`src/rtl/lcd_pkg.sv`:
```
// lcd_pkg: sequencer states, nibble-engine phases and HD44780 command
// constants shared by lcd_nibble_tx and lcd_char_writer.
package lcd_pkg;

   localparam int CNT_W = 20;

   typedef enum logic [2:0] {
      PWR_WAIT,
      INIT_NIB,
      INIT_CFG,
      IDLE,
      SEND_HI,
      SEND_LO,
      WAIT
   } lcd_state_t;

   typedef enum logic [1:0] {
      TX_IDLE,
      TX_SU,
      TX_E,
      TX_GAP
   } tx_phase_t;

   localparam logic [3:0] NIB_INIT3 = 4'h3;
   localparam logic [3:0] NIB_INIT2 = 4'h2;

   localparam logic [7:0] CMD_FUNC  = 8'h28;
   localparam logic [7:0] CMD_ENTRY = 8'h06;
   localparam logic [7:0] CMD_DISP  = 8'h0C;
   localparam logic [7:0] CMD_CLEAR = 8'h01;

   localparam logic [7:0] CMD_LINE1 = 8'h80;
   localparam logic [7:0] CMD_LINE2 = 8'hC0;

   function automatic logic [7:0] cfg_cmd(input logic [1:0] i);
      logic [7:0] c;
      case (i)
         2'd0:    c = CMD_FUNC;
         2'd1:    c = CMD_ENTRY;
         2'd2:    c = CMD_DISP;
         default: c = CMD_CLEAR;
      endcase
      return c;
   endfunction

   // Clear and return-home need the long execution time
   function automatic logic is_slow(input logic [7:0] b);
      return (b == 8'h01) || (b == 8'h02);
   endfunction

endpackage

```
`src/rtl/lcd_nibble_tx.sv`:
```
// lcd_nibble_tx: one HD44780 nibble frame (setup, E pulse, gap) with a
// one-cycle done pulse in the last gap cycle so frames can chain back to back.
module lcd_nibble_tx
   import lcd_pkg::*;
#(
   parameter int T_SU = 2,
   parameter int T_E  = 12
) (
   input  logic             clk,
   input  logic             rst,
   input  logic             i_start,
   input  logic [3:0]       i_nib,
   input  logic             i_rs,
   input  logic [CNT_W-1:0] i_gap,
   output logic             o_done,
   output logic             o_gap,
   output logic [3:0]       o_d,
   output logic             o_e,
   output logic             o_rs
);

   localparam logic [CNT_W-1:0] SU_LD = CNT_W'(T_SU - 1);
   localparam logic [CNT_W-1:0] E_LD  = CNT_W'(T_E - 1);

   tx_phase_t        r_phase;
   tx_phase_t        w_phase;
   logic [CNT_W-1:0] r_cnt;
   logic [CNT_W-1:0] w_cnt;
   logic [CNT_W-1:0] r_gap_ld;
   logic [3:0]       r_nib;
   logic             r_rs;
   logic             w_cnt_end;

   assign w_cnt_end = (r_cnt == '0);

   always_ff @(posedge clk) begin
      if (rst) begin
         r_phase <= TX_IDLE;
         r_cnt   <= '0;
      end else begin
         r_phase <= w_phase;
         r_cnt   <= w_cnt;
      end
   end

   always_ff @(posedge clk) begin
      if (rst) begin
         r_nib    <= '0;
         r_rs     <= 1'b0;
         r_gap_ld <= '0;
      end else if (i_start) begin
         r_nib    <= i_nib;
         r_rs     <= i_rs;
         r_gap_ld <= i_gap - CNT_W'(1);
      end
   end

   always_comb begin
      w_phase = r_phase;
      w_cnt   = r_cnt;
      if (i_start) begin
         w_phase = TX_SU;
         w_cnt   = SU_LD;
      end else begin
         unique case (r_phase)
            TX_SU: begin
               if (w_cnt_end) begin
                  w_phase = TX_E;
                  w_cnt   = E_LD;
               end else begin
                  w_cnt = r_cnt - CNT_W'(1);
               end
            end
            TX_E: begin
               if (w_cnt_end) begin
                  w_phase = TX_GAP;
                  w_cnt   = r_gap_ld;
               end else begin
                  w_cnt = r_cnt - CNT_W'(1);
               end
            end
            TX_GAP: begin
               if (w_cnt_end) w_phase = TX_IDLE;
               else           w_cnt   = r_cnt - CNT_W'(1);
            end
            default: w_phase = TX_IDLE;
         endcase
      end
   end

   always_comb begin
      o_done = (r_phase == TX_GAP) && w_cnt_end;
      o_gap  = (r_phase == TX_GAP);
      o_e    = (r_phase == TX_E);
      o_d    = r_nib;
      o_rs   = r_rs;
   end

endmodule

```
`src/rtl/lcd_char_writer.sv`:
```
// lcd_char_writer: HD44780 4-bit write-only sequencer with valid/ready input.
// Define LCD_WRAP_EN to auto-insert line-2 / line-1 address commands.
module lcd_char_writer
   import lcd_pkg::*;
#(
   parameter int T_PWR   = 750000,
   parameter int T_INIT1 = 205000,
   parameter int T_INIT2 = 5000,
   parameter int T_SU    = 2,
   parameter int T_E     = 12,
   parameter int T_NIB   = 50,
   parameter int T_CMD   = 2000,
   parameter int T_CLR   = 82000
) (
   input  logic       clk,
   input  logic       rst,
   input  logic [7:0] char_in,
   input  logic       char_is_cmd,
   input  logic       char_valid,
   output logic       char_ready,
   output logic       init_done,
   output logic [3:0] lcd_d,
   output logic       lcd_e,
   output logic       lcd_rs,
   output logic       lcd_rw
);

   localparam logic [CNT_W-1:0] PWR_LD  = CNT_W'(T_PWR - 1);
   localparam logic [CNT_W-1:0] G_INIT1 = CNT_W'(T_INIT1);
   localparam logic [CNT_W-1:0] G_INIT2 = CNT_W'(T_INIT2);
   localparam logic [CNT_W-1:0] G_NIB   = CNT_W'(T_NIB);
   localparam logic [CNT_W-1:0] G_CMD   = CNT_W'(T_CMD);
   localparam logic [CNT_W-1:0] G_CLR   = CNT_W'(T_CLR);

   lcd_state_t       r_state;
   lcd_state_t       w_next;
   logic [CNT_W-1:0] r_pwr;
   logic [7:0]       r_byte;
   logic             r_cmd;
   logic [2:0]       r_idx;
   logic             r_init_done;

   logic             w_start;
   logic [3:0]       w_nib;
   logic             w_rs;
   logic [CNT_W-1:0] w_gap_len;
   logic             w_done;
   logic             w_tx_gap;
   logic             w_accept;
   logic             w_pwr_end;
   logic             w_lo_end;
   logic             w_ins_go;
   logic             w_pend;
   logic [7:0]       w_ins;
   logic [7:0]       w_cfg;

   assign w_accept  = (r_state == IDLE) && char_valid;
   assign w_pwr_end = (r_state == PWR_WAIT) && (r_pwr == '0);
   assign w_lo_end  = ((r_state == SEND_LO) || (r_state == WAIT)) && w_done;
   assign w_ins_go  = w_lo_end && r_init_done && w_pend;
   assign w_cfg     = cfg_cmd(r_idx[1:0]);

   always_ff @(posedge clk) begin
      if (rst) r_state <= PWR_WAIT;
      else     r_state <= w_next;
   end

   always_comb begin
      w_next = r_state;
      unique case (r_state)
         PWR_WAIT: if (w_pwr_end) w_next = INIT_NIB;
         INIT_NIB: if (w_done && r_idx == 3'd3) w_next = INIT_CFG;
         INIT_CFG: w_next = SEND_HI;
         IDLE:     if (char_valid) w_next = SEND_HI;
         SEND_HI:  if (w_done) w_next = SEND_LO;
         SEND_LO, WAIT: begin
            if (w_lo_end) begin
               if (!r_init_done && r_idx != 3'd4) w_next = INIT_CFG;
               else if (w_ins_go)                 w_next = SEND_HI;
               else                               w_next = IDLE;
            end else if (w_tx_gap) begin
               w_next = WAIT;
            end
         end
         default: w_next = PWR_WAIT;
      endcase
   end

   // Each frame is launched in the cycle that ends the previous one
   always_comb begin
      w_start   = 1'b0;
      w_nib     = '0;
      w_rs      = 1'b0;
      w_gap_len = G_CMD;
      unique case (r_state)
         PWR_WAIT: begin
            if (w_pwr_end) begin
               w_start   = 1'b1;
               w_nib     = NIB_INIT3;
               w_gap_len = G_INIT1;
            end
         end
         INIT_NIB: begin
            if (w_done && r_idx != 3'd3) begin
               w_start   = 1'b1;
               w_nib     = (r_idx == 3'd2) ? NIB_INIT2 : NIB_INIT3;
               w_gap_len = (r_idx == 3'd0) ? G_INIT2 : G_CMD;
            end
         end
         INIT_CFG: begin
            w_start   = 1'b1;
            w_nib     = w_cfg[7:4];
            w_gap_len = G_NIB;
         end
         IDLE: begin
            if (char_valid) begin
               w_start   = 1'b1;
               w_nib     = char_in[7:4];
               w_rs      = ~char_is_cmd;
               w_gap_len = G_NIB;
            end
         end
         SEND_HI: begin
            if (w_done) begin
               w_start   = 1'b1;
               w_nib     = r_byte[3:0];
               w_rs      = ~r_cmd;
               w_gap_len = (r_cmd && is_slow(r_byte)) ? G_CLR : G_CMD;
            end
         end
         SEND_LO, WAIT: begin
            if (w_ins_go) begin
               w_start   = 1'b1;
               w_nib     = w_ins[7:4];
               w_gap_len = G_NIB;
            end
         end
         default: w_start = 1'b0;
      endcase
   end

   always_ff @(posedge clk) begin
      if (rst) begin
         r_pwr       <= PWR_LD;
         r_byte      <= '0;
         r_cmd       <= 1'b0;
         r_idx       <= '0;
         r_init_done <= 1'b0;
      end else begin
         if (r_state == PWR_WAIT && r_pwr != '0)
            r_pwr <= r_pwr - CNT_W'(1);
         if (r_state == INIT_NIB && w_done)
            r_idx <= (r_idx == 3'd3) ? 3'd0 : r_idx + 3'd1;
         if (r_state == INIT_CFG) begin
            r_byte <= w_cfg;
            r_cmd  <= 1'b1;
            r_idx  <= r_idx + 3'd1;
         end
         if (w_accept) begin
            r_byte <= char_in;
            r_cmd  <= char_is_cmd;
         end
         if (w_ins_go) begin
            r_byte <= w_ins;
            r_cmd  <= 1'b1;
         end
         if (w_next == IDLE)
            r_init_done <= 1'b1;
      end
   end

`ifdef LCD_WRAP_EN
   logic [4:0] r_col;
   logic       r_pend;
   logic [7:0] r_ins;

   // Count 16 or 32 wraps the 5-bit column through the address insert
   always_ff @(posedge clk) begin
      if (rst) begin
         r_col  <= '0;
         r_pend <= 1'b0;
         r_ins  <= CMD_LINE1;
      end else if (w_accept) begin
         if (char_is_cmd) begin
            if (is_slow(char_in)) r_col <= '0;
         end else begin
            r_col <= r_col + 5'd1;
            if (r_col == 5'd15) begin
               r_pend <= 1'b1;
               r_ins  <= CMD_LINE2;
            end else if (r_col == 5'd31) begin
               r_pend <= 1'b1;
               r_ins  <= CMD_LINE1;
            end
         end
      end else if (w_ins_go) begin
         r_pend <= 1'b0;
      end
   end

   assign w_pend = r_pend;
   assign w_ins  = r_ins;
`else
   assign w_pend = 1'b0;
   assign w_ins  = CMD_LINE1;
`endif

   lcd_nibble_tx #(
      .T_SU (T_SU),
      .T_E  (T_E)
   ) u_tx (
      .clk     (clk),
      .rst     (rst),
      .i_start (w_start),
      .i_nib   (w_nib),
      .i_rs    (w_rs),
      .i_gap   (w_gap_len),
      .o_done  (w_done),
      .o_gap   (w_tx_gap),
      .o_d     (lcd_d),
      .o_e     (lcd_e),
      .o_rs    (lcd_rs)
   );

   assign char_ready = (r_state == IDLE);
   assign init_done  = r_init_done;
   assign lcd_rw     = 1'b0;

endmodule

```
`config.mk`:
```
export PLATFORM = asap7
export DESIGN_NAME = lcd_char_writer
export DESIGN_NICKNAME = d
export VERILOG_FILES = /design/src/rtl/lcd_pkg.sv /design/src/rtl/lcd_nibble_tx.sv /design/src/rtl/lcd_char_writer.sv
export SDC_FILE = /design/constraint.sdc
export NUM_CORES = 1
export LEC_CHECK = 0
export ABC_AREA = 1
export BUFFER_PORTS_ARGS = -buffer_cell BUFx2_ASAP7_75t_R
export CORE_AREA = 1 1 12.4 12.6
export CORNER = BC
export CTS_CLUSTER_SIZE = 16
export DETAILED_ROUTE_END_ITERATION = 16
export DIE_AREA = 0 0 13.4 13.6
export GPL_TIMING_DRIVEN = 0
export HOLD_SLACK_MARGIN = 2.0
export PLACE_DENSITY_LB_ADDON = 0.05
export SLEW_MARGIN = 15
export SYNTH_ARGS = -nofsm -noshare
export SYNTH_HDL_FRONTEND = slang
export SYNTH_SLANG_ARGS = --single-unit
```
`constraint.sdc`:
```
# times in ps, capacitances in fF
create_clock -name clk -period 310 [get_ports clk]
set_input_delay 93 -clock clk [delete_from_list [all_inputs] [get_ports clk]]
set_output_delay 93 -clock clk [all_outputs]
set_load 0.5 [all_outputs]
```
==> results.py, run 1 <==
metrics = {
    "outcome": {
        "status": "finished clean",
    },
    "pwr": {
        "power_leakage_nw": 51.4,
        "vdd_drop_max_uv": 3650,
        "pwr_density_cell_mw_per_mm2": 9350,
        "power_uw": 712,
    },
    "yosys": {
        "yosys.area.top_type": "DFFHQNx1",
        "synthTopCellsByCount": "INVx1, DFFHQNx1, NAND2x1",
        "yosysMostFrequentCell": "INVx1",
        "postSynthAreaPerCell_um2": 0.123,
        "ys_async_sr_fraction_pct": 0,
        "syn_area_um2": 69.9,
        "synth_seq_cells": 75,
        "ys_warn_count": 1,
        "synthCells": 570,
        "synth_ff_type": "DFFHQNx1",
        "synth.area.top_cells": "DFFHQNx1, NAND2x1, AOI21x1",
        "seq_area_frac_synth_pct": 31.3,
        "synth.distinct_cells": 34,
        "synthesis.nets": 582,
        "yosys.area.top_type_share_pct": 31.3,
    },
    "placement": {
        "hpwl_um": 968,
        "portBuffers": 19,
        "gp_congestion": 0.540,
        "dpl-instance-area_um2": 73.7,
    },
    "die": {
        "placementRows": 42,
        "num_io_pins": 21,
        "core_region_area_um2": 129,
        "die-width_um": 13.4,
        "die_h_um": 13.6,
        "fp.dieArea_um2": 182,
        "start_util_pct": 54.4,
    },
    "sta": {
        "fin_crit_ps": 292,
        "setup_violations": 0,
        "worst_pin_slew_ps": 78.9,
        "drv_slew": 0,
        "skew_ps": 3.67,
        "slew_headroom_pct": 75.3,
        "fin_setup_tns_ps": 0,
        "hold_violations": 0,
        "fin_hold_ws_ps": 37.3,
        "max_freq_ghz": 3.43,
        "grt_setup_unrepaired": "false",
        "finalCritPeriodShare_pct": 94.1,
    },
    "global_route": {
        "overflow": 0,
        "grt_pass1_vias": 4393,
        "grt_pass1_wl_um": 2070,
        "track_usage_pct": 9.02,
        "grt_max_degree": 13,
    },
    "clock_tree": {
        "htree_levels": 3,
        "postCtsResizedCells": 0,
        "hold_buffers": 0,
        "clock_sinks": 75,
        "root_buffer": "BUFx4",
        "cts_buffers": 9,
        "tritoncts": "done",
        "clock_path_buffers": 2,
        "clkSlewWorstSetupHoldPaths_ps": 20,
        "clock_latency_ps": 48,
    },
    "worst_setup_path": {
        "cp_max_fo": 10,
        "end_kind": "flop",
        "critPathLaunchType": "flop",
        "regToRegEndpoint": "u_tx.r_cnt[7]",
        "r2r_cells": 12,
        "arrival_ps": 331,
        "required_ps": 349,
        "r2r_slack_ps": 18,
        "worstSetupPathType": "flop to flop",
        "r2r_start": "u_tx.r_cnt[0]",
    },
    "run": {
        "maxCapViolCount": 0,
    },
    "drt": {
        "detail_route.wl_per_cell_um": 1.83,
        "drc": 0,
        "ant_nets": 0,
        "wl_um": 1260,
        "drt_iter0_drc": 81,
        "vias": 4634,
        "first_pass_iters": 4,
        "drt-vias-per-instance": 6.72,
    },
    "final_layout": {
        "antenna_cells": 0,
        "final_area_um2": 76.2,
        "syn_to_final_growth_pct": 8.93,
        "drive_gt1_share_pct": 24.1,
        "nets": 613,
    },
    "hold_path": {
        "hold_start": "u_tx.r_gap_ld[6]",
        "whs_path_depth": 1,
        "hold_path_class": "flop to flop",
        "whs_endpoint": "u_tx.r_gap_ld[6]",
    },
}
-- kinds of logic (layout without fill, tap and decap cells) --
family                    after synthesis  after routing  synth area share (%)
other                                   1              1                0.0626
xor gates and xnor gates                6              6                  1.38
DFF                                    75             75                  31.3
AOI/OAI and AO/OA                     143            143                  22.9
buffers and inverters                 102            138                  7.74
and+or+nand+nor                       243            243                  36.6
-- layout make-up --
| type | instances | area (µm²) |
|---|---|---|
| fillers | 747 | 52.4 |
| multi-input cells | 392 | 42.6 |
| flip-flops and latches | 75 | 21.9 |
| inverters | 80 | 3.53 |
| well taps | 84 | 2.45 |
| clock buffers | 15 | 2.25 |
| plain buffers | 22 | 1.88 |
| repair buffers | 20 | 1.47 |
| clock inverters | 1 | 0.0729 |
| tie cells | 1 | 0.0437 |
-- sequential cells by signal (all words and copies together) (netlist names) --
name / flops
r_pwr: 20
u_tx.r_cnt: 20
u_tx.r_gap_ld: 12
r_byte: 8
u_tx.o_d: 4
r_idx: 3
r_state: 3
u_tx.r_phase: 2
init_done: 1
r_cmd: 1
u_tx.o_rs: 1
-- report_power, final --
group	internal, mW	leakage, nW	total [mW]	switching, mW
sequential	0.364	11.9	0.365	0.00154
combinational	0.00801	37.5	0.0237	0.0157
clock	0.190	2.01	0.323	0.133
-- worst max-delay path by stage --
stage / startpoint / endpoint / slack, ps
floorplan: u_tx.r_cnt[0] / u_tx.r_cnt[3] / 43
global placement: u_tx.r_cnt[0] / u_tx.r_cnt[5] / 14
detailed placement: u_tx.r_cnt[0] / u_tx.r_cnt[5] / 13
CTS: u_tx.r_cnt[0] / u_tx.r_cnt[5] / 15
global route: u_tx.r_cnt[0] / u_tx.r_cnt[7] / 7
finish: u_tx.r_cnt[0] / u_tx.r_cnt[7] / 18
-- cells in the final DEF, fill, tap and decap left out, types with 5 or more instances in the layout --
cell / count
NOR2x1: 50
AND2x2: 26
BUFx2: 35
AOI21x1: 43
NAND2x2: 6
OR4x1: 5
NAND3x1: 29
INVx1: 79
BUFx3: 7
NAND2x1: 73
BUFx4: 9
NOR3x1: 9
NOR2x2: 14
AO21x1: 32
OAI21x1: 19
AOI211x1: 7
OA21x2: 25
AND3x1: 17
DFFHQNx1: 75
-- per-layer routing --
metal  vias to the layer above  wire (µm)  track usage (%)
M1                        1924          -                -
M6                           0          0                0
M2                        2521        532             20.3
M3                         164        629             18.5
M5                           0         28             2.80
M4                          25         69             2.13
M7                           -          0                0
-- stage by stage --
step	instances	setup WS, ps	utilization, %
final	690	18.1	59.2
after global routing	690	7.42	59.2
after CTS	689	15.3	59.1
after detailed placement	673	12.7	57.3
after global placement	673	14.0	57.3
after floorplan	570	43.4	-
-- repair_timing --
| item | CTS | global route |
|---|---|---|
| setup buffers | 0 | 1 |
| endpoints found under the hold margin | 0 | 0 |
| endpoints found under the setup margin | 0 | 4 |
-- critical path, cell delays in order, from the launching register on --
cell and delay, ps:
DFFHQNx1 53, NAND2x2 20, NOR2x2 18, NAND2x2 23
NOR2x2 20, NAND2x2 22, NOR2x1 19, NAND3x1 20
NAND3x2 16, INVx3 14, NAND2x2 14, BUFx12f 21
NOR2x2 9
(Power assumes the default switching activity.)
==> run 2, diff against run 1 <==
BUFFER_PORTS_ARGS = -buffer_cell BUFx3_ASAP7_75t_R   (was -buffer_cell BUFx2_ASAP7_75t_R)
==> run 2 against run 1 <==
Clock skew is 0.92 ps lower. Total power is 16% lower. Final area shrank 0.92%. Clock-buffer cell count is 2 lower. Critical endpoint is now u_tx.r_cnt[11]. Highest routed layer unchanged.
==> results.py, run 2 (synthesized netlist as in run 1, its figures left out) <==
metrics = {
    "outcome": {
        "status": "finished clean",
    },
    "global_route": {
        "grt_pass1_vias": 4321,
        "grt_max_degree": 11,
        "overflow": 0,
        "grt_pass1_wl_um": 2030,
        "track_usage_pct": 8.94,
    },
    "run": {
        "maxCapViolCount": 0,
    },
    "clock_tree": {
        "clkSlewWorstSetupHoldPaths_ps": 17,
        "postCtsResizedCells": 0,
        "hold_buffers": 0,
        "cts_buffers": 9,
        "htree_levels": 3,
        "root_buffer": "BUFx4",
        "postCtsSetupBuffers": 0,
        "clock_path_buffers": 2,
        "tritoncts": "done",
        "clock_latency_ps": 48,
        "clock_sinks": 75,
    },
    "sta": {
        "grt_setup_unrepaired": "false",
        "worst_pin_slew_ps": 76.5,
        "slew_headroom_pct": 76.1,
        "drv_slew": 0,
        "fin_crit_ps": 296,
        "skew_ps": 2.75,
        "hold_violations": 0,
        "max_freq_ghz": 3.38,
        "setup_violations": 0,
        "fin_ws_ps": 14.0,
        "fin_setup_tns_ps": 0,
        "finalCritPeriodShare_pct": 95.5,
    },
    "final_layout": {
        "multi_input_area_um2": 42.6,
        "top_regs": "r_pwr x20, u_tx.r_cnt x20, u_tx.r_gap_ld x12",
        "fin_util_pct": 58.7,
        "nets": 614,
        "final_cells": 688,
        "drive_gt1_share_pct": 23.8,
        "final_common_cell": "INVx1",
        "syn_to_final_growth_pct": 7.93,
        "fill_cells": 718,
        "antenna_cells": 0,
        "layout_common_cells": "INVx1, DFFHQNx1, NAND2x1",
        "regArea_um2": 21.9,
    },
    "pwr": {
        "vdd_drop_max_uv": 2380,
        "power_leakage_nw": 50.9,
        "power_uw": 601,
        "pwr_density_cell_mw_per_mm2": 7960,
    },
    "die": {
        "start_util_pct": 54.4,
        "core_region_area_um2": 129,
        "die_h_um": 13.6,
        "fp.dieArea_um2": 182,
        "die-width_um": 13.4,
        "num_io_pins": 21,
        "placementRows": 42,
    },
    "hold_path": {
        "hold_path_class": "flop to flop",
    },
    "drt": {
        "drc": 0,
        "drt_iter0_drc": 58,
        "vias": 4631,
        "first_pass_iters": 3,
        "drt-vias-per-instance": 6.73,
        "highest_layer": "M5",
        "detail_route.wl_per_cell_um": 1.82,
        "drt-m2-wl_um": 546,
        "wl_um": 1250,
        "dr_wl_m4_um": 58,
        "ant_nets": 0,
        "m3_length_um": 613,
    },
    "placement": {
        "gp_congestion": 0.540,
        "hpwl_um": 964,
        "dp.cells": 673,
        "preCtsSetupSlack_ps": 9.38,
        "portBuffers": 19,
    },
    "worst_setup_path": {
        "critPathTopFamily": "simple AND/OR/NAND/NOR gates",
        "arrival_ps": 342,
        "cp.buffers_inverters": 2,
        "cp_num_cells": 11,
        "r2r_cells": 11,
        "end_kind": "flop",
        "regToRegEndpoint": "u_tx.r_cnt[11]",
        "r2r_start": "u_tx.r_cnt[0]",
        "worstSetupPathType": "flop to flop",
        "r2r_slack_ps": 14,
        "cpPeakStageDelay_ps": 53,
        "required_ps": 356,
        "critPathLaunchType": "flop",
        "cp-startpoint": "u_tx.r_cnt[0]",
        "cp_cell_sequence": "NAND2x2 -> NOR2x2 -> NAND2x2 -> NOR2x2 -> NAND3x1 -> NAND2x2 -> INVx1 -> BUFx3 -> OAI21x1 -> AOI21x1 -> NOR2x2",
        "cp_max_fo": 10,
        "crit_slowest_cell": "DFFHQNx1",
        "crit_path_end": "u_tx.r_cnt[11]",
    },
}
[run 2: cell types whose count changed in the layout (fill, tap and decap cells not counted)]
cell,change
INVx3,-1
BUFx24,-1
BUFx3,+20
BUFx2,-17
BUFx12,-3
[run 2: routing by layer]
| metal | vias up | global-route usage [%] |
|---|---|---|
| M1 | 1923 | - |
| M2 | 2543 | 20.3 |
| M3 | 141 | 18.2 |
| M4 | 24 | 1.71 |
| M5 | 0 | 3.22 |
| M6 | 0 | 0 |
| M7 | - | 0 |
[run 2: worst min-delay path by stage]
stage | startpoint | depth (start not counted) | endpoint
6_report | u_tx.r_gap_ld[6] | 1 | u_tx.r_gap_ld[6]
5_1_grt | u_tx.r_gap_ld[6] | 1 | u_tx.r_gap_ld[6]
4_1_cts | u_tx.r_gap_ld[6] | 1 | u_tx.r_gap_ld[6]
3_5_place_dp | u_tx.r_gap_ld[6] | 1 | u_tx.r_gap_ld[6]
3_3_place_gp | u_tx.r_gap_ld[6] | 1 | u_tx.r_gap_ld[6]
2_1_floorplan | u_tx.r_gap_ld[6] | 1 | u_tx.r_gap_ld[6]
[run 2: per-stage QoR]
stage	hold slack [ps]	area, µm²
after detailed placement	37.7	74.0
after CTS	38.0	75.3
after global routing	39.3	75.5
after floorplan	35.1	69.9
after global placement	37.6	74.0
final	38.8	75.5
[run 2: worst register-to-register path: stages, from the launching register on]
cell and delay, ps:
DFFHQNx1 53, NAND2x2 21, NOR2x2 20, NAND2x2 25, NOR2x2 19, NAND3x1 39
NAND2x2 27, INVx1 22, BUFx3 28, OAI21x1 18, AOI21x1 14, NOR2x2 9
[run 2: cell type report]
type,instances,area share (%)
tie,1,0.0580
buffer,22,2.49
sequential,75,29.0
tap,84,3.25
inverter,80,4.68
multi-input combinational,392,56.4
clock buffer,13,1.66
timing repair buffer,21,2.43
[run 2: power by group]
| group | internal (mW) | switching, mW | total [mW] |
|---|---|---|---|
| registers | 0.365 | 0.00153 | 0.366 |
| clock network | 0.0894 | 0.121 | 0.210 |
| logic | 0.00911 | 0.0156 | 0.0247 |
==> run 3, diff against run 2 <==
ABC_AREA = default   (was 1)
BUFFER_PORTS_ARGS = -buffer_cell BUFx2_ASAP7_75t_R   (was -buffer_cell BUFx3_ASAP7_75t_R)
CORE_AREA = 1 1 11.6 11.8   (was 1 1 12.4 12.6)
DIE_AREA = 0 0 12.6 12.8   (was 0 0 13.4 13.6)
==> run 3 against run 2 <==
Hold slack lost 2.5 ps. Sequential cell count stayed put. Clock skew rose by 1.2 ps. Setup slack improved by 25 ps. Core utilization about the same. First-iteration DRC count up 53%. Sequential share of layout area increased by 4.6 points.
==> results.py, run 3 <==
metrics = {
    "worst_setup_path": {
        "worstSetupPathType": "flop to output pin",
        "cp-startpoint": "r_state[2]",
        "cp_cell_sequence": "BUFx2 -> AND3x1 -> BUFx2 -> BUFx2",
        "crit_slowest_cell": "DFFHQNx1",
        "cp_max_fo": 10,
        "r2r_start": "u_tx.r_cnt[0]",
        "critPathLaunchType": "flop",
        "arrival_ps": 178,
        "end_kind": "output pin",
        "critical_path.most_common_cell": "BUFx2",
        "required_ps": 217,
        "cpPeakStageDelay_ps": 45,
    },
    "yosys": {
        "synthCells": 463,
        "synth_seq_cells": 75,
        "synthTopCellsByCount": "DFFHQNx1, OA21x2, NAND2x1",
        "ys_async_sr_fraction_pct": 0,
        "yosys.area.top_type_share_pct": 36.4,
        "seq_area_frac_synth_pct": 36.4,
        "yosysMostFrequentCell": "DFFHQNx1",
        "synth.distinct_cells": 36,
        "syn_area_um2": 60.2,
        "postSynthAreaPerCell_um2": 0.130,
        "yosys.area.top_type": "DFFHQNx1",
        "ys_warn_count": 1,
        "synth.area.top_cells": "DFFHQNx1, OA21x2, NAND2x1",
        "synthesis.nets": 475,
        "synth_ff_type": "DFFHQNx1",
    },
    "drt": {
        "wl_um": 1150,
        "first_pass_iters": 4,
        "m3_length_um": 568,
        "drt-m2-wl_um": 488,
        "drt-vias-per-instance": 7.33,
        "ant_nets": 0,
        "detail_route.wl_per_cell_um": 2.01,
        "drc": 0,
        "vias": 4208,
        "drt_iter0_drc": 89,
        "dr_wl_m4_um": 71,
    },
    "sta": {
        "fin_hold_ws_ps": 36.3,
        "skew_ps": 3.91,
        "max_freq_ghz": 3.68,
        "grt_setup_unrepaired": "false",
        "fin_ws_ps": 38.5,
        "worst_pin_slew_ps": 66.8,
        "fin_setup_tns_ps": 0,
        "finalCritPeriodShare_pct": 87.6,
        "drv_slew": 0,
        "hold_violations": 0,
        "setup_violations": 0,
        "fin_crit_ps": 271,
        "slew_headroom_pct": 79.1,
    },
    "placement": {
        "hpwl_um": 863,
        "preCtsSetupSlack_ps": 27.2,
        "portBuffers": 19,
        "gp_congestion": 0.548,
        "dpl-instance-area_um2": 63.8,
    },
    "final_layout": {
        "drive_gt1_share_pct": 33.5,
        "nets": 505,
        "final_area_um2": 65.1,
        "layout_common_cells": "DFFHQNx1, BUFx2, OA21x2",
        "final_common_cell": "DFFHQNx1",
        "syn_to_final_growth_pct": 8.17,
        "antenna_cells": 0,
        "top_regs": "r_pwr x20, u_tx.r_cnt x20, u_tx.r_gap_ld x12",
    },
    "global_route": {
        "track_usage_pct": 8.95,
        "grt_pass1_wl_um": 1880,
        "grt_pass1_vias": 3908,
        "grt_max_degree": 12,
        "overflow": 0,
    },
    "clock_tree": {
        "clock_path_buffers": 2,
        "postCtsResizedCells": 0,
        "htree_levels": 3,
        "root_buffer": "BUFx2",
        "cts_buffers": 9,
        "hold_buffers": 0,
        "clkSlewWorstSetupHoldPaths_ps": 26,
        "tritoncts": "done",
        "postCtsSetupBuffers": 0,
        "clock_latency_ps": 47,
        "clock_sinks": 75,
    },
    "pwr": {
        "pwr_density_cell_mw_per_mm2": 9070,
        "power_uw": 590,
        "power_leakage_nw": 44.7,
        "vdd_drop_max_uv": 3120,
    },
    "outcome": {
        "status": "finished clean",
    },
    "hold_path": {
        "hold_path_class": "flop to flop",
        "hold_start": "u_tx.o_d[2]",
    },
    "die": {
        "die_h_um": 12.8,
        "die-width_um": 12.6,
        "num_io_pins": 21,
        "placementRows": 39,
        "fp.dieArea_um2": 161,
        "start_util_pct": 54.3,
        "core_region_area_um2": 111,
    },
    "run": {
        "maxCapViolCount": 0,
    },
}
## run 3: kinds of logic after synthesis
group                    Yosys count  synth area share [%]
AND/OR/NAND/NOR                  184                  29.0
buffers and inverters             60                  6.33
AO/OA/AOI/OAI                    124                  23.2
other                              1                0.0727
flip-flops                        75                  36.4
XOR/XNOR                          18                  4.80
adder cells (fa/ha/maj)            1                 0.218
## run 3: final cells by class
class | count | area, µm²
plain buffers | 27 | 2.36
clock buffers | 13 | 1.15
clock inverters | 1 | 0.102
fillers | 642 | 45.8
inverters | 33 | 1.44
multi-input cells | 327 | 34.4
flip-flops and latches | 75 | 21.9
well taps | 78 | 2.27
tie cells | 1 | 0.0437
repair buffers | 19 | 1.39
## run 3: power by group
part / internal [mW] / switching, mW / leakage [nW]
Sequential: 0.363 / 0.00188 / 11.9
Clock: 0.0790 / 0.125 / 0.875
Combinational: 0.00834 / 0.0126 / 32.0
Total: 0.451 / 0.139 / 44.7
## run 3: final timing paths
| path | endpoint | slack, ps | cells past startpoint |
|---|---|---|---|
| max | char_ready | 39 | 4 |
| min | u_tx.o_d[2] | 36 | 1 |
| min reg2reg | u_tx.o_d[2] | 36 | 1 |
| max reg2reg | u_tx.r_cnt[8] | 55 | 8 |
## run 3: per-layer routing
layer,track usage [%],part of all wire [%]
M3,17.9,49
M2,20.7,42
M5,2.50,2.3
M4,2.50,6.2
M7,0,0
M6,0,0
## run 3: worst max-delay path: cells and delay by family (launching register included)
family | cells | cell delay (ps)
buffers and inverters | 3 | 63
AND/OR/NAND/NOR | 1 | 22
flip-flops | 1 | 45
## run 3: per-stage QoR
| step | cells | util (%) |
|---|---|---|
| after floorplan | 463 | - |
| after global placement | 560 | 57.6 |
| after detailed placement | 560 | 57.6 |
| after CTS | 574 | 58.7 |
| after global routing | 574 | 58.7 |
| final | 574 | 58.7 |
